File: src/rtl/alu_ctrl_seq.sv
// rtl/alu_ctrl_seq.sv - registered ALU control decoder with multi-cycle M-op sequencing
// Optional RV32M decode and busy sequencing: define ALU_CTRL_RV32M_EN.
`timescale 1ns/1ps
module alu_ctrl_seq #(
  parameter int OP_W    = 5,
  parameter int MUL_LAT = 4,
  parameter int DIV_LAT = 32
) (
  input  logic            clk,
  input  logic            reset_n,
  input  logic            valid_i,
  output logic            ready_o,
  input  logic            flush_i,
  input  logic [1:0]      alu_op,
  input  logic [6:0]      funct7,
  input  logic [2:0]      funct3,
  output logic [OP_W-1:0] op_o,
  output logic            op_valid_o,
  output logic            illegal_o,
  output logic            busy_o
);

  localparam logic [4:0] C_AND  = 5'd0;
  localparam logic [4:0] C_OR   = 5'd1;
  localparam logic [4:0] C_ADD  = 5'd2;
  localparam logic [4:0] C_SLL  = 5'd3;
  localparam logic [4:0] C_XOR  = 5'd4;
  localparam logic [4:0] C_SLT  = 5'd5;
  localparam logic [4:0] C_SUB  = 5'd6;
  localparam logic [4:0] C_SLTU = 5'd7;
  localparam logic [4:0] C_SRL  = 5'd8;
  localparam logic [4:0] C_SRA  = 5'd9;
  localparam logic [4:0] C_BEQ  = 5'd10;
  localparam logic [4:0] C_BNE  = 5'd11;
  localparam logic [4:0] C_BLT  = 5'd12;
  localparam logic [4:0] C_BGE  = 5'd13;
  localparam logic [4:0] C_BLTU = 5'd14;
  localparam logic [4:0] C_BGEU = 5'd15;
  localparam logic [4:0] C_ILL  = 5'd31;

  localparam logic [6:0] F7_BASE = 7'b0000000;
  localparam logic [6:0] F7_ALT  = 7'b0100000;

  localparam int MAX_LAT = (MUL_LAT > DIV_LAT) ? MUL_LAT : DIV_LAT;

  logic [4:0]      dec_code;
  logic            accept;
  logic [OP_W-1:0] op_q, op_d;
  logic            op_valid_q, op_valid_d;
  logic            illegal_q, illegal_d;

`ifdef ALU_CTRL_RV32M_EN
  localparam logic [6:0] F7_MULDIV = 7'b0000001;
  localparam int CNT_W = (MAX_LAT > 1) ? $clog2(MAX_LAT) : 1;
  localparam logic [CNT_W-1:0] MUL_CNT = CNT_W'(MUL_LAT - 1);
  localparam logic [CNT_W-1:0] DIV_CNT = CNT_W'(DIV_LAT - 1);

  typedef enum logic {IDLE, BUSY} state_t;
  state_t           state_q, state_d;
  logic [CNT_W-1:0] cnt_q, cnt_d;
  logic             dec_m;

  assign ready_o = (state_q == IDLE);
  assign busy_o  = (state_q == BUSY);
`else
  logic lat_unused;
  assign lat_unused = (MAX_LAT > 0);
  assign ready_o    = 1'b1;
  assign busy_o     = 1'b0;
`endif

  // Shared funct3 map for R-type funct7=0 and I-type ALU ops
  function automatic logic [4:0] base_code(input logic [2:0] f3);
    case (f3)
      3'b000:  base_code = C_ADD;
      3'b001:  base_code = C_SLL;
      3'b010:  base_code = C_SLT;
      3'b011:  base_code = C_SLTU;
      3'b100:  base_code = C_XOR;
      3'b101:  base_code = C_SRL;
      3'b110:  base_code = C_OR;
      default: base_code = C_AND;
    endcase
  endfunction

  // Decode alu_op/funct fields into an operation code
  always_comb begin
    dec_code = C_ILL;
`ifdef ALU_CTRL_RV32M_EN
    dec_m = 1'b0;
`endif
    case (alu_op)
      2'b00: dec_code = C_ADD;
      2'b01: begin
        case (funct3)
          3'b000:  dec_code = C_BEQ;
          3'b001:  dec_code = C_BNE;
          3'b100:  dec_code = C_BLT;
          3'b101:  dec_code = C_BGE;
          3'b110:  dec_code = C_BLTU;
          3'b111:  dec_code = C_BGEU;
          default: dec_code = C_ILL;
        endcase
      end
      2'b10: begin
        if (funct7 == F7_BASE) begin
          dec_code = base_code(funct3);
        end else if (funct7 == F7_ALT) begin
          if (funct3 == 3'b000)      dec_code = C_SUB;
          else if (funct3 == 3'b101) dec_code = C_SRA;
        end
`ifdef ALU_CTRL_RV32M_EN
        else if (funct7 == F7_MULDIV) begin
          dec_code = {2'b10, funct3};
          dec_m    = 1'b1;
        end
`endif
      end
      default: begin
        case (funct3)
          3'b001: begin
            if (funct7 == F7_BASE) dec_code = C_SLL;
          end
          3'b101: begin
            if (funct7 == F7_BASE)     dec_code = C_SRL;
            else if (funct7 == F7_ALT) dec_code = C_SRA;
          end
          default: dec_code = base_code(funct3);
        endcase
      end
    endcase
  end

  assign accept = valid_i & ready_o & ~flush_i;

  // Next-state: load on accept, count down M-ops, flush wins over everything
  always_comb begin
    op_d       = op_q;
    op_valid_d = 1'b0;
    illegal_d  = 1'b0;
`ifdef ALU_CTRL_RV32M_EN
    state_d    = state_q;
    cnt_d      = cnt_q;
`endif
    if (accept) begin
      op_d       = OP_W'(dec_code);
      op_valid_d = 1'b1;
      illegal_d  = (dec_code == C_ILL);
`ifdef ALU_CTRL_RV32M_EN
      if (dec_m) begin
        op_valid_d = 1'b0;
        state_d    = BUSY;
        cnt_d      = funct3[2] ? DIV_CNT : MUL_CNT;
      end
`endif
    end
`ifdef ALU_CTRL_RV32M_EN
    if (state_q == BUSY) begin
      if (cnt_q == '0) begin
        state_d    = IDLE;
        op_valid_d = 1'b1;
      end else begin
        cnt_d = cnt_q - 1'b1;
      end
    end
    if (flush_i) begin
      state_d    = IDLE;
      cnt_d      = '0;
      op_valid_d = 1'b0;
      illegal_d  = 1'b0;
    end
`endif
  end

  // State, counter and registered outputs
  always_ff @(posedge clk or negedge reset_n) begin
    if (!reset_n) begin
      op_q       <= '0;
      op_valid_q <= 1'b0;
      illegal_q  <= 1'b0;
`ifdef ALU_CTRL_RV32M_EN
      state_q    <= IDLE;
      cnt_q      <= '0;
`endif
    end else begin
      op_q       <= op_d;
      op_valid_q <= op_valid_d;
      illegal_q  <= illegal_d;
`ifdef ALU_CTRL_RV32M_EN
      state_q    <= state_d;
      cnt_q      <= cnt_d;
`endif
    end
  end

  assign op_o       = op_q;
  assign op_valid_o = op_valid_q;
  assign illegal_o  = illegal_q;

endmodule

File: config.mk
export PLATFORM = asap7
export DESIGN_NAME = alu_ctrl_seq
export DESIGN_NICKNAME = d
export VERILOG_FILES = /design/src/rtl/alu_ctrl_seq.sv
export SDC_FILE = /design/constraint.sdc
export NUM_CORES = 1
export LEC_CHECK = 0
export BUFFER_PORTS_ARGS = -buffer_cell BUFx4_ASAP7_75t_R
export CORE_MARGIN = 3
export CORE_UTILIZATION = 50
export CORNER = WC
export DETAILED_ROUTE_END_ITERATION = 7
export GPL_TIMING_DRIVEN = 0
export HOLD_SLACK_MARGIN = 10.0
export PLACE_DENSITY = 0.8
export SYNTH_ARGS = -nofsm -noshare
export SYNTH_HDL_FRONTEND = slang
export SYNTH_SLANG_ARGS = --single-unit
File: constraint.sdc
# times in ps, capacitances in fF
create_clock -name clk -period 420 [get_ports clk]
set_input_delay 63 -clock clk [delete_from_list [all_inputs] [get_ports clk]]
set_output_delay 63 -clock clk [all_outputs]
set_load 5 [all_outputs]
==> impl_metrics.toml, run 1 <==
[drt]
drtIter0Drc = 24
routedWlPerCell_um = 1.60
totalWireLength_um = 237
drt_first_pass_iters = 2
viasPerCell = 5.90
wl_m2_um = 72
route.detailed.drc = 0
m3_wirelength_um = 104
ant_nets = 0
wl_m4_um = 30
num_vias = 873

[synthesis]
ys.flop_type = "DFFASRHQNx1"
synth_top_area_share = 0.281
synthArstFlopShare = 1.00
synth_seq_cells = 7
synth.area.top_cells = "DFFASRHQNx1, OA21x2, INVx1, BUFx2, AND2x2"
postSynthAreaPerCell_um2 = 0.110
yosysSeqAreaShare = 0.281
syn_area_um2 = 9.43
yosysUniqueCellTypes = 25
yosysTopAreaCell = "DFFASRHQNx1"
synth_warnings = 1
synth_cells = 86

[timing]
tns_ps = 0
holdWs_ps = 29.1
rsz0062_at_grt = "false"
layout_setup_ws_ps = 78.0
fin_skew_ps = 0
hold_violations = 0
fin_crit_ps = 342
setup_viol = 0
maxSlewHeadroom = 0.734
fin_crit_sh = 0.814
maxSlewViolCount = 0
fmax_mhz = 2920
worst_pin_slew_ps = 85.1

[clocking]
insertion_delay_ps = 54
h-tree-depth = 1
cts_tree = "done"
cts_setup_buffers = 0
clock-sinks = 7
clock_path_buffers = 2
clk_pin_slew_ps = 22
clock-root-buffer = "BUFx2"
cts_inserted_buffers = 3

[placement]
dp_hpwl_um = 202
gp_congestion = 0.467
pre_cts_ws_ps = 22.3
portBuffers = 20

[setup_path]
worstSetupPathType = "input pin to flop"
rrSetupSlack_ps = 225
required_ps = 465
crit_path_start_kind = "input pin"
crit_start = "funct7[1]"
crit_fanout = 7
r2r_cells = 3
endpoint = "op_o[4]"
crit_path_end_kind = "flop"
r2r_end = "op_o[4]"
worstReg2RegStart = "op_o[4]"
arrival_ps = 387

[outcome]
status = "complete, no violations"

[global_routing]
grt_pass1_vias = 817
grt_start_max_net_pins = 11
grt_first_pass_wirelength_um = 365
grt.total_usage = 0.0267
overflow = 0

[job]
maxCapViolations = 0

[cells_and_area]
diodes = 0
num-fill-cells = 100
drive_gt1_frac = 0.508
final_core_util = 0.754
multi_input_area_um2 = 5.48
syn_to_final_growth_pct = 38.0
fin_nets = 135
layout_commonest_cell = "BUFx4"
regArea_um2 = 2.65
final_cell_mix = "BUFx4, INVx1, BUFx2"

[pwr]
p_per_area_mw_per_mm2 = 4000
p_leak_nw = 137
vdd_ir_drop_max_v = 0.00168
total_power_w = 0.0000521

[floorplan]
start_util = 0.546
fp.dieH_um = 10.3
rows = 15
die_w_um = 10.3
core_um2 = 17.3
die_area_um2 = 107
ios = 25

[worst_hold_path]
hold_class = "input pin to asynchronous set/reset pin"
==> worst min-delay path by stage <==
stage,start,to,slack [ps],cells after the start
finish,reset_n,op_o[1],29,2
global route,reset_n,op_o[1],28,2
CTS,reset_n,op_o[1],29,2
detailed placement,reset_n,op_o[0],67,1
global placement,reset_n,op_o[4],67,1
floorplan,reset_n,illegal_o,35,0
==> metrics by stage <==
| stage | std cells | area, µm² |
|---|---|---|
| 2_1_floorplan | 93 | 9.74 |
| 3_3_place_gp | 143 | 12.7 |
| 3_5_place_dp | 143 | 12.7 |
| 4_1_cts | 148 | 13.0 |
| 5_1_grt | 148 | 13.0 |
| 6_report | 148 | 13.0 |
==> where the power goes <==
part / internal, W / switching [W]
sequential: 0.0000150 / 0.000000627
clock: 0.00000743 / 0.00000536
combinational: 0.0000115 / 0.0000120
total: 0.0000340 / 0.0000180
==> cell usage after synthesis, types with 2 or more instances <==
library cell	count
INVx1	16
OA21x2	10
BUFx2	7
DFFASRHQNx1	7
AND2x2	5
AO21x1	5
AND3x1	4
NAND2x1	4
OA211x2	3
OR2x2	3
OR3x1	3
OR4x1	3
AND4x1	2
AO32x1	2
OR4x2	2
==> state kept, by name (all words and copies together) (netlist names) <==
| signal | flops |
|---|---|
| op_o | 5 |
| illegal_o | 1 |
| op_valid_o | 1 |
==> worst max-delay path, cell delays in order <==
cell	delay (ps)
BUFx4	34
OR4x1	62
OR3x2	74
OA21x2	48
OR4x1	64
OA21x2	41
==> cell families after synthesis <==
kind of cell           Yosys count  synth area share
other                            2           0.00927
flip-flops                       7             0.281
buffers and inverters           23             0.128
AND/OR/NAND/NOR                 29             0.292
AO/OA/AOI/OAI                   25             0.289
==> final cells by class <==
type	instances	area share
timing repair buffer	21	0.162
inverter	16	0.0538
multi-input combinational	54	0.421
sequential	7	0.204
buffer	7	0.0392
tap	30	0.0672
clock buffer	4	0.0224
tie	9	0.0302
==> layer usage <==
layer  track usage  vias up  share of wire
M1               -      350              -
M4          0.0177       20           0.13
M7               0        -              0
M3          0.0459       57           0.44
M6               0        0              0
M2          0.0453      446           0.30
M5          0.0242        0           0.13
==> timing repair <==
item	in CTS	in global routing
hold buffers	1	0
hold endpoints to repair	7	0
resized for setup	0	0
Power figures use the tool's default switching activity.
==> inputs of run 2 (changes only) <==
--- a/config.mk
+++ b/config.mk
@@ -7,12 +7,12 @@
 export LEC_CHECK = 0
 export BUFFER_PORTS_ARGS = -buffer_cell BUFx4_ASAP7_75t_R
 export CORE_MARGIN = 3
-export CORE_UTILIZATION = 50
+export CORE_UTILIZATION = 45
 export CORNER = WC
 export DETAILED_ROUTE_END_ITERATION = 7
 export GPL_TIMING_DRIVEN = 0
 export HOLD_SLACK_MARGIN = 10.0
-export PLACE_DENSITY = 0.8
+export PLACE_DENSITY = 0.76
 export SYNTH_ARGS = -nofsm -noshare
 export SYNTH_HDL_FRONTEND = slang
 export SYNTH_SLANG_ARGS = --single-unit
==> constraint.sdc (replaced) <==
# times in ps, capacitances in fF
create_clock -name clk -period 295 [get_ports clk]
set_input_delay 44.25 -clock clk [delete_from_list [all_inputs] [get_ports clk]]
set_output_delay 44.25 -clock clk [all_outputs]
set_load 5 [all_outputs]
==> impl_metrics.toml, run 2 (synthesis gave the netlist of run 1 again) <==
[timing]
holdWs_ps = 33.4
fin_skew_ps = 0
maxSlewViolCount = 0
layout_setup_ws_ps = 1.17
fin_crit_ps = 294
worst_pin_slew_ps = 85.1
maxSlewHeadroom = 0.734
setup_viol = 0
hold_violations = 0
tns_ps = 0
fmax_mhz = 3400
rsz0062_at_grt = "false"
fin_crit_sh = 0.996

[floorplan]
fp.dieH_um = 10.6
rows = 16
ios = 25
core_um2 = 19.6
die_w_um = 10.6
start_util = 0.481
die_area_um2 = 112

[setup_path]
worstSetupPathType = "input pin to flop"
r2r_cells = 3
rrSetupSlack_ps = 100
required_ps = 341
arrival_ps = 340
worstReg2RegStart = "op_o[3]"
crit_fanout = 5
r2r_end = "op_o[3]"
crit_path_start_kind = "input pin"
crit_path_end_kind = "flop"

[clocking]
clock-root-buffer = "BUFx2"
insertion_delay_ps = 55
h-tree-depth = 1
clk_pin_slew_ps = 22
cts_tree = "done"
cts_inserted_buffers = 3
clock_path_buffers = 2
clock-sinks = 7

[cells_and_area]
num-fill-cells = 123
final_cell_mix = "INVx1, BUFx4, BUFx2"
multi_input_area_um2 = 5.48
diodes = 0
drive_gt1_frac = 0.517
fin_nets = 137
largest_reg_flops = 5
syn_to_final_growth_pct = 40.8
final_core_util = 0.678
regArea_um2 = 2.65

[global_routing]
grt.total_usage = 0.0259
grt_start_max_net_pins = 11
overflow = 0
grt_pass1_vias = 785
grt_first_pass_wirelength_um = 361

[pwr]
p_leak_nw = 141
vdd_ir_drop_max_v = 0.00194
total_power_w = 0.0000742
p_per_area_mw_per_mm2 = 5580

[job]
maxCapViolations = 0

[drt]
drt_first_pass_iters = 2
routedWlPerCell_um = 1.54
ant_nets = 0
viasPerCell = 5.58
totalWireLength_um = 234
num_vias = 848
route.detailed.drc = 0
drtIter0Drc = 3

[worst_hold_path]
hold_class = "input pin to asynchronous set/reset pin"

[placement]
gp_congestion = 0.480
portBuffers = 20
pre_cts_ws_ps = -74.7
dp_hpwl_um = 201

[outcome]
status = "complete, no violations"
-- run 2: cell types whose count changed in the layout (fill, tap and decap cells not counted) --
cell,delta
BUFx2,+2
BUFx4,-4
BUFx4f,+4
-- run 2: area by class of cell --
type | count | area share
Buffer | 7 | 0.0384
Clock buffer | 4 | 0.0220
Inverter | 16 | 0.0527
Multi-Input combinational cell | 54 | 0.413
Sequential cell | 7 | 0.200
Tap cell | 32 | 0.0703
Tie cell | 9 | 0.0296
Timing Repair Buffer | 23 | 0.175
-- run 2: repair_timing --
action	4_1_cts	5_1_grt
hold buffers	1	1
pin swaps	5	1
hold endpoints to repair	7	4
setup buffers	1	0
endpoints found under the setup margin	5	1
resized for setup	4	0
cloned	0	0
-- run 2: stage by stage --
step | instance area [µm²] | instances
final | 13.3 | 152
after global routing | 13.3 | 152
after CTS | 13.2 | 151
after detailed placement | 12.7 | 145
after global placement | 12.7 | 145
after floorplan | 9.74 | 93
-- run 2: routing by layer --
metal / global-route usage / routed length, µm / vias to the layer above
M4: 0.0278 / 50 / 15
M6: 0 / 0 / 0
M7: 0 / 0 / -
M2: 0.0403 / 71 / 435
M3: 0.0414 / 93 / 44
M1: - / - / 354
M5: 0.0215 / 18 / 0
-- run 2: report_power, final --
group | switching [W] | total [W] | internal (W)
Sequential | 0.000000847 | 0.0000222 | 0.0000214
Clock | 0.00000783 | 0.0000184 | 0.0000106
Combinational | 0.0000167 | 0.0000335 | 0.0000167
Total | 0.0000254 | 0.0000742 | 0.0000486
-- run 2: worst max-delay path, stage by stage --
cell and delay, ps:
BUFx4f 21, OR4x1 61, OR3x2 63, OR4x1 60
AO32x1 49, OA22x2 41
-- run 2: worst max-delay path by stage --
stage	startpoint	endpoint	slack [ps]	cells past startpoint
6_report	funct7[1]	op_o[0]	1	6
5_1_grt	funct7[1]	op_o[0]	0.8	6
4_1_cts	funct7[1]	op_o[0]	1	6
3_5_place_dp	funct7[2]	op_o[0]	-75	6
3_3_place_gp	funct7[2]	op_o[0]	-75	6
2_1_floorplan	funct7[2]	op_o[0]	-27	5
